$ cat src/rtl/cpu_ctrl_pkg.sv
// Shared definitions for the main control decoder: opcodes, control-word bit map and encodings.
// MemByte (bit 13) is only driven when the decoder is built with CTRL_BYTE_MEM_EN.
package cpu_ctrl_pkg;

   typedef logic [13:0] ctrl_word_t;

   localparam logic [5:0] OP_RTYPE = 6'h00;
   localparam logic [5:0] OP_J     = 6'h02;
   localparam logic [5:0] OP_JAL   = 6'h03;
   localparam logic [5:0] OP_BEQ   = 6'h04;
   localparam logic [5:0] OP_BNE   = 6'h05;
   localparam logic [5:0] OP_ADDI  = 6'h08;
   localparam logic [5:0] OP_ADDIU = 6'h09;
   localparam logic [5:0] OP_SLTIU = 6'h0B;
   localparam logic [5:0] OP_ANDI  = 6'h0C;
   localparam logic [5:0] OP_ORI   = 6'h0D;
   localparam logic [5:0] OP_XORI  = 6'h0E;
   localparam logic [5:0] OP_LUI   = 6'h0F;
   localparam logic [5:0] OP_COP0  = 6'h10;
   localparam logic [5:0] OP_LW    = 6'h23;
   localparam logic [5:0] OP_LBU   = 6'h24;
   localparam logic [5:0] OP_SB    = 6'h28;
   localparam logic [5:0] OP_SW    = 6'h2B;

   localparam int CB_MEM_BYTE      = 13;
   localparam int CB_ALU_OP        = 12;
   localparam int CB_ALU_SRC_A     = 11;
   localparam int CB_ALU_SRC_B_LSB = 9;
   localparam int CB_REG_DST_LSB   = 7;
   localparam int CB_MEM2REG       = 6;
   localparam int CB_REG_WRITE     = 5;
   localparam int CB_MEM_READ      = 4;
   localparam int CB_MEM_WRITE     = 3;
   localparam int CB_PC_SRC        = 2;
   localparam int CB_PC_WRITE_COND = 1;
   localparam int CB_PC_WRITE      = 0;

   localparam logic [1:0] SRCB_RB     = 2'b00;
   localparam logic [1:0] SRCB_FOUR   = 2'b01;
   localparam logic [1:0] SRCB_IMM    = 2'b10;
   localparam logic [1:0] SRCB_IMM_SH = 2'b11;

   localparam logic [1:0] RDST_RT  = 2'b00;
   localparam logic [1:0] RDST_RD  = 2'b01;
   localparam logic [1:0] RDST_R31 = 2'b10;

   // Field order matches the bit map from MemByte down to PCWrite; PCSrc is tied to 0.
   function automatic ctrl_word_t cw(input logic mem_byte, input logic alu_op, input logic src_a,
                                     input logic [1:0] src_b, input logic [1:0] reg_dst,
                                     input logic mem2reg, input logic reg_write,
                                     input logic mem_read, input logic mem_write,
                                     input logic pc_write_cond, input logic pc_write);
      return {mem_byte, alu_op, src_a, src_b, reg_dst, mem2reg, reg_write,
              mem_read, mem_write, 1'b0, pc_write_cond, pc_write};
   endfunction

   localparam ctrl_word_t CW_RTYPE = cw(1'b0, 1'b1, 1'b1, SRCB_RB,     RDST_RD,  1'b0, 1'b1, 1'b0, 1'b0, 1'b0, 1'b0);
   localparam ctrl_word_t CW_J     = cw(1'b0, 1'b0, 1'b0, SRCB_RB,     RDST_RT,  1'b0, 1'b0, 1'b0, 1'b0, 1'b0, 1'b1);
   localparam ctrl_word_t CW_JAL   = cw(1'b0, 1'b0, 1'b0, SRCB_RB,     RDST_R31, 1'b0, 1'b1, 1'b0, 1'b0, 1'b0, 1'b1);
   localparam ctrl_word_t CW_BRANCH= cw(1'b0, 1'b0, 1'b0, SRCB_IMM_SH, RDST_RT,  1'b0, 1'b0, 1'b0, 1'b0, 1'b1, 1'b0);
   localparam ctrl_word_t CW_ALUI  = cw(1'b0, 1'b0, 1'b1, SRCB_IMM,    RDST_RT,  1'b0, 1'b1, 1'b0, 1'b0, 1'b0, 1'b0);
   localparam ctrl_word_t CW_COP0  = cw(1'b0, 1'b0, 1'b1, SRCB_RB,     RDST_RT,  1'b0, 1'b1, 1'b0, 1'b0, 1'b0, 1'b0);
   localparam ctrl_word_t CW_LW    = cw(1'b0, 1'b0, 1'b1, SRCB_IMM,    RDST_RT,  1'b1, 1'b1, 1'b1, 1'b0, 1'b0, 1'b0);
   localparam ctrl_word_t CW_SW    = cw(1'b0, 1'b0, 1'b1, SRCB_IMM,    RDST_RT,  1'b0, 1'b0, 1'b0, 1'b1, 1'b0, 1'b0);
   localparam ctrl_word_t CW_LBU   = cw(1'b1, 1'b0, 1'b1, SRCB_IMM,    RDST_RT,  1'b1, 1'b1, 1'b1, 1'b0, 1'b0, 1'b0);
   localparam ctrl_word_t CW_SB    = cw(1'b1, 1'b0, 1'b1, SRCB_IMM,    RDST_RT,  1'b0, 1'b0, 1'b0, 1'b1, 1'b0, 1'b0);

endpackage

$ cat src/rtl/ctrl_decoder.sv
// Opcode -> 14-bit control word (combinational) plus a sticky registered illegal-opcode flag.
// Byte loads/stores (lbu, sb) decode only when CTRL_BYTE_MEM_EN is defined.
module ctrl_decoder
   import cpu_ctrl_pkg::*;
(
   input  logic        clk,
   input  logic        rst,
   input  logic        dec_en,
   input  logic [5:0]  op,
   output logic [13:0] signal,
   output logic        illegal
);

   ctrl_word_t sig_c;
   logic       legal_c;
   logic       illegal_d;
   logic       illegal_q;

   always_comb begin
      sig_c   = '0;
      legal_c = 1'b1;
      case (op)
         OP_RTYPE:                     sig_c = CW_RTYPE;
         OP_J:                         sig_c = CW_J;
         OP_JAL:                       sig_c = CW_JAL;
         OP_BEQ, OP_BNE:               sig_c = CW_BRANCH;
         OP_ADDI, OP_ADDIU, OP_SLTIU,
         OP_ANDI, OP_ORI, OP_XORI,
         OP_LUI:                       sig_c = CW_ALUI;
         OP_COP0:                      sig_c = CW_COP0;
         OP_LW:                        sig_c = CW_LW;
         OP_SW:                        sig_c = CW_SW;
`ifdef CTRL_BYTE_MEM_EN
         OP_LBU:                       sig_c = CW_LBU;
         OP_SB:                        sig_c = CW_SB;
`endif
         default:                      legal_c = 1'b0;
      endcase
   end

   assign illegal_d = illegal_q | (dec_en & ~legal_c);

   always_ff @(posedge clk) begin
      if (rst) illegal_q <= 1'b0;
      else     illegal_q <= illegal_d;
   end

   assign signal  = sig_c;
   assign illegal = illegal_q;

endmodule

$ cat config.mk
export PLATFORM = ihp-sg13g2
export DESIGN_NAME = ctrl_decoder
export DESIGN_NICKNAME = d
export VERILOG_FILES = /design/src/rtl/cpu_ctrl_pkg.sv /design/src/rtl/ctrl_decoder.sv
export SDC_FILE = /design/constraint.sdc
export NUM_CORES = 1
export LEC_CHECK = 0
export BUFFER_PORTS_ARGS = -buffer_cell sg13g2_buf_2
export CAP_MARGIN = 20
export CORE_AREA = 18 18 81 84
export DETAILED_ROUTE_END_ITERATION = 8
export DIE_AREA = 0 0 99 102
export SLEW_MARGIN = 15
export SYNTH_ARGS = -nofsm -noshare
export SYNTH_HDL_FRONTEND = slang
export SYNTH_SLANG_ARGS = --single-unit
$ cat constraint.sdc
create_clock -name clk -period 0.8 [get_ports clk]
set_input_delay 0.12 -clock clk [delete_from_list [all_inputs] [get_ports clk]]
set_output_delay 0.12 -clock clk [all_outputs]
set_load 0.01 [all_outputs]
$ cat ihp-sg13g2_excerpts/config.mk
# Excerpt of ihp-sg13g2/config.mk
# A value set with ?= is a default, which the design's own settings replace.
export DONT_USE_CELLS += \
sg13g2_lgcp_1 \
sg13g2_sighold \
sg13g2_slgcp_1 \
sg13g2_dfrbp_2
export IO_PLACER_V ?= Metal2
export IO_PLACER_H ?= Metal3
export MIN_ROUTING_LAYER    ?= Metal2
export MAX_ROUTING_LAYER    ?= Metal5
$ cat ihp-sg13g2_excerpts/tech.lef
# Excerpt of ihp-sg13g2/lef/sg13g2_tech.lef
LAYER Metal2
  TYPE ROUTING ;
  DIRECTION VERTICAL ;
  PITCH 0.48 ;
  WIDTH 0.20 ;
END Metal2
LAYER Metal3
  TYPE ROUTING ;
  DIRECTION HORIZONTAL ;
  PITCH 0.42 ;
  WIDTH 0.20 ;
END Metal3
LAYER Metal4
  TYPE ROUTING ;
  DIRECTION VERTICAL ;
  PITCH 0.48 ;
  WIDTH 0.20 ;
END Metal4
LAYER Metal5
  TYPE ROUTING ;
  DIRECTION HORIZONTAL ;
  PITCH 0.42 ;
  WIDTH 0.20 ;
END Metal5
# Excerpt of ihp-sg13g2/lef/sg13g2_stdcell.lef
SITE CoreSite
  CLASS CORE ;
  SIZE 0.48 BY 3.78 ;
END CoreSite
$ cat ihp-sg13g2_excerpts/setRC.tcl
# Excerpt of ihp-sg13g2/setRC.tcl
# Resistance in kohm and capacitance in pF, per um of wire. Final timing uses extracted values instead.
set_layer_rc -layer Metal2 -resistance 2.53519E-03 -capacitance 1.69121E-04
set_layer_rc -layer Metal3 -resistance 1.54329E-03 -capacitance 1.82832E-04
set_layer_rc -layer Metal4 -resistance 6.31424E-04 -capacitance 1.66454E-04
set_layer_rc -layer Metal5 -resistance 6.84051E-04 -capacitance 8.57431E-05
set_wire_rc -signal -resistance 2.07259E-03 -capacitance 1.73072E-04
set_wire_rc -clock -resistance 2.48603E-03 -capacitance 1.44812E-04
$ cat ihp-sg13g2_excerpts/cells.lib
/* An excerpt, not the whole library; the values are those that the flow read. It holds, for a
   selection of cell families, the type with the most total area after synthesis (run 1). It also
   covers part of the worst setup path after synthesis (run 1). Some of that path's arcs have their
   delay table, with only the index points near the path's slews and loads. The other tables are
   samples, cut to their first index points. Other cells, attributes and tables are omitted. */
/* ihp-sg13g2/lib/sg13g2_stdcell_typ_1p20V_25C.lib */
library (sg13g2_stdcell_typ_1p20V_25C) {
  delay_model : table_lookup;
  capacitive_load_unit (1,pf);
  leakage_power_unit : "1pW";
  time_unit : "1ns";
  voltage_unit : "1V";
  input_threshold_pct_fall : 50;
  input_threshold_pct_rise : 50;
  nom_temperature : 25;
  nom_voltage : 1.2;
  output_threshold_pct_fall : 50;
  output_threshold_pct_rise : 50;
  slew_lower_threshold_pct_fall : 20;
  slew_lower_threshold_pct_rise : 20;
  slew_upper_threshold_pct_fall : 80;
  slew_upper_threshold_pct_rise : 80;
  operating_conditions (sg13g2_stdcell_typ_1p20V_25C) {
    process : 1;
    temperature : 25;
    voltage : 1.2;
  }
  power_lut_template (POWER_7x7ds1) {
    variable_1 : input_transition_time;
    variable_2 : total_output_net_capacitance;
  }
  lu_table_template (TIMING_DELAY_7x7ds1) {
    variable_1 : input_net_transition;
    variable_2 : total_output_net_capacitance;
  }
  power_lut_template (passive_POWER_7x1ds1) {
    variable_1 : input_transition_time;
  }
  cell (sg13g2_and2_1) {
    area : 9.072;
    cell_leakage_power : 137.61;
    pin (X) {
      direction : "output";
      function : "(A*B)";
      internal_power () {
        related_pin : "B";
        rise_power (POWER_7x7ds1) {
          index_1 ("0.0186, 0.0966");
          index_2 ("0.001, 0.0234, 0.039");
          values ( \
            "0.00794628, 0.00835555, 0.00835794", \
            "0.00769558, 0.00806195, 0.00815991" \
          );
        }
      }
    }
    pin (A) {
      direction : "input";
      capacitance : 0.00254256;
      rise_capacitance : 0.00254437;
      fall_capacitance : 0.00254074;
    }
    pin (B) {
      direction : "input";
      capacitance : 0.00253612;
      rise_capacitance : 0.0025895;
      fall_capacitance : 0.00248274;
    }
  }
  cell (sg13g2_buf_1) {
    area : 7.2576;
    cell_leakage_power : 110.317;
    pin (X) {
      direction : "output";
      function : "A";
      timing () {
        related_pin : "A";
        timing_sense : positive_unate;
        timing_type : combinational;
        cell_rise (TIMING_DELAY_7x7ds1) {
          index_1 ("0.174, 0.3294");
          index_2 ("0.001, 0.0234, 0.039");
          values ( \
            "0.103788, 0.170779, 0.214343", \
            "0.132908, 0.202704, 0.246186" \
          );
        }
      }
    }
    pin (A) {
      direction : "input";
      capacitance : 0.00226339;
      rise_capacitance : 0.00229273;
      fall_capacitance : 0.00223405;
    }
  }
  cell (sg13g2_dfrbpq_1) {
    area : 48.9888;
    cell_leakage_power : 510.516;
    pin (Q) {
      direction : "output";
      function : "IQ";
    }
    pin (CLK) {
      direction : "input";
      capacitance : 0.00276968;
      rise_capacitance : 0.00296935;
      fall_capacitance : 0.00253673;
      internal_power () {
        rise_power (passive_POWER_7x1ds1) {
          index_1 ("0.0186, 0.0966, 0.174");
          values ( \
            "0.0110468, 0.0106605, 0.0106869" \
          );
        }
      }
    }
    pin (D) {
      direction : "input";
      capacitance : 0.00141962;
      rise_capacitance : 0.00140953;
      fall_capacitance : 0.00142972;
    }
    pin (RESET_B) {
      direction : "input";
      capacitance : 0.00508666;
      rise_capacitance : 0.00509659;
      fall_capacitance : 0.00507838;
    }
    ff (IQ,IQN) {
      clear : "RESET_B'";
      clocked_on : "CLK";
      next_state : "D";
    }
  }
  cell (sg13g2_nor3_1) {
    area : 9.072;
    pin (Y) {
      direction : "output";
      function : "!(A+B+C)";
      timing () {
        related_pin : "C";
        timing_sense : negative_unate;
        timing_type : combinational;
        cell_rise (TIMING_DELAY_7x7ds1) {
          index_1 ("0.0186, 0.0966");
          index_2 ("0.001, 0.0234");
          values ( \
            "0.05497, 0.255903", \
            "0.079928, 0.28532" \
          );
        }
      }
    }
    pin (A) {
      direction : "input";
      capacitance : 0.00301098;
      rise_capacitance : 0.00297013;
      fall_capacitance : 0.00305182;
    }
    pin (B) {
      direction : "input";
      capacitance : 0.00302226;
      rise_capacitance : 0.00301265;
      fall_capacitance : 0.00303188;
    }
    pin (C) {
      direction : "input";
      capacitance : 0.00289876;
      rise_capacitance : 0.00297618;
      fall_capacitance : 0.00282134;
    }
  }
  cell (sg13g2_or4_2) {
    area : 16.3296;
    pin (X) {
      direction : "output";
      function : "(A+B+C+D)";
      timing () {
        related_pin : "A";
        timing_sense : positive_unate;
        timing_type : combinational;
        cell_fall (TIMING_DELAY_7x7ds1) {
          index_1 ("0.0186, 0.0966");
          index_2 ("0.001, 0.0468, 0.078");
          values ( \
            "0.231704, 0.337034, 0.381946", \
            "0.257882, 0.363022, 0.408834" \
          );
        }
      }
    }
    pin (A) {
      direction : "input";
      capacitance : 0.00256792;
      rise_capacitance : 0.0025786;
      fall_capacitance : 0.00255723;
    }
    pin (B) {
      direction : "input";
      capacitance : 0.00249513;
      rise_capacitance : 0.00252724;
      fall_capacitance : 0.00246302;
    }
    pin (C) {
      direction : "input";
      capacitance : 0.0024635;
      rise_capacitance : 0.00251222;
      fall_capacitance : 0.00241478;
    }
    pin (D) {
      direction : "input";
      capacitance : 0.00237806;
      rise_capacitance : 0.00248319;
      fall_capacitance : 0.00227294;
    }
  }
}
* Cells and area after synthesis (run 1), for the excerpt's cell types
Instances and area:
- dfrbpq_1 | number 1, area of all instances 49.0 sq um
- and2_1 | number 5, area of all instances 45.4 sq um
- buf_1 | number 5, area of all instances 36.3 sq um
- nor3_1 | number 3, area of all instances 27.2 sq um
- or4_2 | number 1, area of all instances 16.3 sq um
- types not in the excerpt (17) | number 25, area of all instances 244.9 sq um
- all cells | number 40, area of all instances 419.1 sq um

* Worst setup path after synthesis (run 1), arc by arc
No wires, ideal clock.
Launch: path kind input port to output port, input arrival 0.1200 ns
Arc by arc:
- or4_2 | timing arc A -> X, edge in and out fall -> fall, input slew 0.0000 ns, load 0.0060 pF, cell delay 0.2369 ns
- nor3_1 | timing arc C -> Y, edge in and out fall -> rise, input slew 0.0570 ns, load 0.0123 pF, cell delay 0.1697 ns
- buf_1 | timing arc A -> X, edge in and out rise -> rise, input slew 0.1927 ns, load 0.0100 pF, cell delay 0.1343 ns
End of the path: arrival time 0.6609 ns, required time 0.6800 ns, setup slack 0.0191 ns

==> summary.md, run 1 <==
| Metric | Value |
|---|---|
| Initial cell density of the core | between 10% and 20% |
| Io pins | 24 |
| Share of cells above drive strength 1 | between 50 and 60% |
| CP cell instances | buf_16, nand2b_2, and2_1, or4_1, o21ai_1, buf_2 |
| Sequential power share | around a third |
| CP Buf/Inv Count | 2 |
| Seq power | between 0.07 and 0.08 mW |
| FP Rows | 17 |
| FF+latch count, synth | 1 |
| Reg2reg end | illegal$_SDFF_PP0_ |
| Reg2reg setup slack | 0.40 ns |
| Hold buffer count at cts | 0 |
| GPL Wtd Cong | about 0.45 |
| Static leakage | 202 nW |
| Synth Flop Type | dfrbpq_1 |
| Drt first pass iters | 2 |
| Drt first-iter violations | 43 |
| Slew Viols, Final | 0 |
| Critical path destination | signal[5] |
| Net Sw Power | 0.0574 mW |
| Sw Share | 26.2% |
| Post-Syn Area | 419 sq um |
| # setup viols final | 2 |
| Unique masters post-synth | 22 |
| Max stage delay on crit path | ~0.16 ns |
| Via count | ~360 |
| Status | complete, but fails checks |
| Nets@finish | 81 |
| Measured slew at the worst slew-check pin | 0.127 ns |
| Final setup TNS | -0.0191 ns |
| Syn avg cell area | roughly 10 sq um |
| Pwr dens | between 200 and 300 nW/um^2 |
| Worst-path clk slew | 0 ns |
| Well-Tap Cells | 0 |
| P_comb | around 0.14 mW |
| Latest clock arrival within the worst-skew pair | 0 ns |
| First-pass GRT wire length | between 2 and 2.5 mm |
| Crit. End Element | output pin |
| Internal Power | about 0.16 mW |
| GRT Residual Overflow | 0 |
| Combinational share of power | ~65% |
| Vias in the first global route | 323 |
| Cells on worst reg2reg path | 2 |
| CP Data Arrival Time | 0.69 ns |
| Syn Inst Count | 40 |
| Die area | ~10000 sq um |
| Reg-to-reg critical path startpoint | illegal$_SDFF_PP0_ |
| Slew headroom | 94.9% |
| Drc violations | 0 |
| Fmax | approximately 1.2 GHz |
| Pin count of the biggest net entering global routing | 9 |
| Synth warnings | 1 |
| Core Area | around 4000 sq um |
| Violated checks | setup timing |
| Sequential share of the synthesized area | approximately an eighth |
| Critical Path Stages | 6 |
| Max-Cap Viols | 0 |
| Fin crit period | just over 0.8 ns |
| Crit-path leading delay family | simple AND/OR/NAND/NOR gates |
| Kind of start point of the critical path | primary input |
| Final period util | 102% |
| Final hold violation count | 0 |
| Hold Crit Class | reg -> reg |
| Largest register FFs | 1 |
| Worst Path Required | roughly 0.68 ns |
| WL/cell | approximately 24 microns |
| Clock Skews | 0 ns |
| Hold path cells | 2 |
| Final worst slack | -0.0132 ns |
| CP max-delay cell | or4_1 |
| Worst Setup SP | op[2] |
| Antenna Cells | 0 |
| Routed Antenna Nets | 0 |
| Post-Route WL | around 1.7 mm |
| Port bufs | 21 |
| Leading area contributor after synthesis | dfrbpq_1 |
| Tot Pwr | ~0.22 mW |
| WS Path Type | in -> out |
| Top power group | combinational cells |
| Yosys top cell area share | a little under an eighth |
| Max-fanout violation count | 0 |
| Worst VDD drop | 0.000691 V |
| Chip height | between 100 and 150 microns |
| Die X-Extent | a little under 100 microns |
| Vias per Instance | ~5.1 |
| Worst Path Max Fanout | 5 |
| RSZ-0062 raised after global routing | yes |
| GRT Overall Usage | just under 2% |
| Synth area leaders | dfrbpq_1 12%, and2_1 11%, buf_1 8.7% |
| Synth-to-layout area growth | 109% |
| Post-synth top cells | 5 x and2_1, 5 x buf_1, 3 x inv_1, 3 x nor3_1, 3 x o21ai_1 |
| Initial antenna violation count | 0 |
==> routing by layer <==
metal / wire length (microns) / vias up / global-route usage (%) / part of all wire (%)
Metal5: 0 / - / 0 / 0
Metal3: 586 / 6 / 2.49 / 35
Metal1: - / 193 / - / -
Metal4: 32 / 0 / 0 / 1.9
Metal2: 1040 / 158 / 5.64 / 63
==> placed cells by master (no fill, tap or decap), types with 3 or more instances in the layout <==
cell / n
buf_1: 10
nor3_2: 3
nor2b_2: 3
inv_1: 3
buf_2: 16
and2_1: 4
o21ai_1: 3
buf_8: 5
==> worst register-to-register path: stages, from the launching register on <==
cell and delay [ns]:
dfrbpq_1 0.17, nand2b_1 0.06, o21ai_1 0.04
==> area by class of cell <==
type	count	area, sq um
inverters	3	16.3
repair buffers	34	441
fillers	294	3130
tie cells	3	21.8
multi-input cells	29	348
flip-flops and latches	1	49.0
==> power by group through the flow <==
stage | Clock (mW) | Combinational (mW) | Sequential, mW
floorplan | 0 | 0.0415 | 0.0767
global placement | 0 | 0.0904 | 0.0756
detailed placement | 0 | 0.0929 | 0.0758
CTS | 0 | 0.104 | 0.0758
global route | 0 | 0.152 | 0.0764
==> stage by stage <==
stage	setup slack (ns)	utilization, %	cell area, sq um	instances	hold slack (ns)
2_1_floorplan	0.0191	-	426	41	0.244
3_3_place_gp	-0.0184	15.7	631	64	0.277
3_5_place_dp	-0.0402	15.7	631	64	0.285
4_1_cts	-0.0115	17.4	697	64	0.286
5_1_grt	-0.0682	21.9	876	70	0.307
6_report	-0.0132	21.9	876	70	0.286
==> how the worst min path moves through the flow <==
stage	from	endpoint	slack [ns]
after floorplan	rst	illegal$_SDFF_PP0_	0.24
after global placement	illegal$_SDFF_PP0_	illegal$_SDFF_PP0_	0.28
after detailed placement	illegal$_SDFF_PP0_	illegal$_SDFF_PP0_	0.29
after CTS	illegal$_SDFF_PP0_	illegal$_SDFF_PP0_	0.29
after global routing	illegal$_SDFF_PP0_	illegal$_SDFF_PP0_	0.31
final	illegal$_SDFF_PP0_	illegal$_SDFF_PP0_	0.29
==> logic make-up (layout without fill, tap and decap cells) <==
family                 after synthesis  count (layout)  share of synthesized area, %
buffers and inverters                8              37                          12.6
AO/OA/AOI/OAI                        4               4                          9.08
AND/OR/NAND/NOR                     25              25                          63.2
flip-flops                           1               1                          11.7
other                                2               3                          3.46
==> what timing repair did <==
item	in CTS	in global routing
gates resized for setup	5	17
setup buffers	0	6
setup endpoints to repair	8	10
pin swaps	2	10
No activity file was read; power rests on OpenSTA's default activity.
==> inputs of run 2 (changes only) <==
--- a/config.mk
+++ b/config.mk
@@ -8,8 +8,10 @@
 export BUFFER_PORTS_ARGS = -buffer_cell sg13g2_buf_2
 export CAP_MARGIN = 20
 export CORE_AREA = 18 18 81 84
+export CTS_CLUSTER_SIZE = 7
 export DETAILED_ROUTE_END_ITERATION = 8
 export DIE_AREA = 0 0 99 102
+export MAX_ROUTING_LAYER = Metal4
 export SLEW_MARGIN = 15
 export SYNTH_ARGS = -nofsm -noshare
 export SYNTH_HDL_FRONTEND = slang
==> run 2 against run 1 <==
  * The run still ends with setup timing unresolved
  * Via count shrank 2.8%
  * Die area is the same
  * Fmax up 0.48%
  * Global-route usage up 0.74 points
  * Hold slack hardly changed
  * Critical endpoint unchanged
  * Largest cell class unchanged
  * Highest routed layer unchanged
==> summary.md, run 2 (synthesis results as in run 1) <==
| Metric | Value |
|---|---|
| Metal3 wire length | 574 microns (-2.0%) |
| Routed Metal4 length | 21 microns (-34%) |
| Status | complete, but fails checks |
| Latest clock arrival within the worst-skew pair | 0 ns (unchanged) |
| Top sig layer | Metal4 |
| Tot Pwr | 0.219 mW (-0.27%) |
| Hold path cells | 2 (unchanged) |
| Area of the multi-input gates | 348 sq um (unchanged) |
| # fillers | 294 (unchanged) |
| Nets@finish | 81 (unchanged) |
| Synth-to-layout area growth | 109% (unchanged) |
| Max stage delay on crit path | 0.16 ns (about the same) |
| Max-Cap Viols | 0 (unchanged) |
| Post-Route WL | 1.64 mm (-0.79%) |
| Cells on worst reg2reg path | 2 (unchanged) |
| Max-fanout violation count | 0 (unchanged) |
| Worst Path Max Fanout | 5 (unchanged) |
| Slew Viols, Final | 0 (unchanged) |
| Final instance area | 876 sq um (unchanged) |
| Via count | 347 (-2.8%) |
| Fmax | 1.24 GHz (+0.48%) |
| CP Data Arrival Time | 0.69 ns (about the same) |
| Crit-path leading delay family | simple AND/OR/NAND/NOR gates |
| Critical Path Stages | 6 (unchanged) |
| Static leakage | 202 nW (unchanged) |
| GRT Residual Overflow | 0 (unchanged) |
| Hold Crit Class | reg -> reg |
| Post-route insts no fill | 70 (unchanged) |
| Crit. End Element | output pin |
| Final hold violation count | 0 (unchanged) |
| CP cell instances | buf_16, nand2b_2, and2_1, or4_1, o21ai_1, buf_2 |
| GPL Wtd Cong | 0.556 (+23%) |
| Violated checks | setup timing |
| Internal Power | 0.162 mW (about the same) |
| Initial cell density of the core | 10.5% (unchanged) |
| Post-Place Cells | 64 (unchanged) |
| Io pins | 24 (unchanged) |
| Share of cells above drive strength 1 | 51.4% (unchanged) |
| First-pass GRT wire length | 2.27 mm (unchanged) |
| Die X-Extent | 99 microns (unchanged) |
| WL/cell | 23.4 microns (-0.79%) |
| Clock Skews | 0 ns (unchanged) |
| Port bufs | 21 (unchanged) |
| Initial antenna violation count | 0 (unchanged) |
| Most frequent cells in the layout | 16 x buf_2, 10 x buf_1, 5 x buf_8 |
| Worst-path clk slew | 0 ns (unchanged) |
| Measured slew at the worst slew-check pin | 0.129 ns (+0.00228 ns) |
| Pin count of the biggest net entering global routing | 9 (unchanged) |
| Routed Antenna Nets | 0 (unchanged) |
| Kind of start point of the critical path | primary input |
| Hold buffer count at cts | 0 (unchanged) |
| Pwr dens | 249 nW/um^2 (-0.27%) |
| Register Area | 49.0 sq um (unchanged) |
| Top power group | combinational cells |
| Sw Share | 26.0% (-0.19 points) |
| Final period util | 101% (-0.49 points) |
| Drt first pass iters | 4 (+2) |
| Fin crit period | 0.809 ns (-0.00390 ns) |
| Sequential power share | 34.7% (about the same) |
| WHS | 0.285 ns (-0.000276 ns) |
| Antenna Cells | 0 (unchanged) |
| Post-place setup slack | -0.0402 ns (unchanged) |
| WS Path Type | in -> out |
| CP Buf/Inv Count | 2 (unchanged) |
| Most common cell after layout, fill and taps aside | buf_2 |
| Net Sw Power | 0.0568 mW (-1.0%) |
| Worst VDD drop | 0.000692 V (about the same) |
| Metal2 wire length | 1.05 mm (+0.97%) |
| RSZ-0062 raised after global routing | yes |
| FP Rows | 17 (unchanged) |
| Largest register FFs | 1 (unchanged) |
| CP max-delay cell | or4_1 |
| Drt first-iter violations | 45 (+4.7%) |
| Slew headroom | 94.8% (about the same) |
| # setup viols final | 2 (unchanged) |
| Final worst slack | -0.00925 ns (+0.00390 ns) |
| Worst Path Required | 0.68 ns (about the same) |
| P_comb | 0.143 mW (about the same) |
| Post-place instance area | 631 sq um (unchanged) |
| Die area | 10100 sq um (unchanged) |
| Well-Tap Cells | 0 (unchanged) |
| Seq power | 0.0757 mW (about the same) |
| GRT Overall Usage | 2.69% (+0.74 points) |
| Vias per Instance | 4.96 (-2.8%) |
| Vias in the first global route | 325 (+0.62%) |
| Drc violations | 0 (unchanged) |
| Core Area | 4010 sq um (unchanged) |
| Combinational share of power | 65.3% (about the same) |
| Chip height | 102 microns (unchanged) |
[run 2: path summary, 6_finish.rpt]
path | end | start | slack, ns
worst min-delay path | illegal$_SDFF_PP0_ | illegal$_SDFF_PP0_ | 0.29
worst min register to register | illegal$_SDFF_PP0_ | illegal$_SDFF_PP0_ | 0.29
worst max register to register | illegal$_SDFF_PP0_ | illegal$_SDFF_PP0_ | 0.40
worst max-delay path | signal[5] | op[2] | -0.009
[run 2: power by group through the flow]
stage          combinational [mW]  sequential, mW  clock (mW)
3_5_place_dp               0.0929          0.0758           0
4_1_cts                     0.104          0.0758           0
2_1_floorplan              0.0415          0.0767           0
5_1_grt                     0.152          0.0764           0
3_3_place_gp               0.0904          0.0756           0
[run 2: layer usage]
| layer | GRT usage (%) | up-vias |
|---|---|---|
| Metal1 | - | 192 |
| Metal2 | 5.64 | 147 |
| Metal3 | 2.49 | 8 |
| Metal4 | 0 | 0 |
| Metal5 | - | - |
[run 2: metrics by stage]
step / utilization [%] / TNS, ns
finish: 21.9 / -0.0119
global route: 21.9 / -0.288
CTS: 17.4 / -0.0217
detailed placement: 15.7 / -0.138
global placement: 15.7 / -0.0475
floorplan: - / 0
[run 2: timing repair]
action                     CTS  global route
gates resized for setup      5            17
pin swaps                    2            10
setup endpoints to repair    8            10
hold endpoints to repair     0             0
setup buffers                0             6
[run 2: cell type report]
type	count	share of cell area (%)
repair buffers	34	50.3
multi-input cells	29	39.8
flip-flops and latches	1	5.59
tie cells	3	2.48
inverters	3	1.86
[run 2: worst register-to-register path, stage by stage, from the launching register on]
cell      delay, ns
dfrbpq_1       0.17
nand2b_1       0.06
o21ai_1        0.04
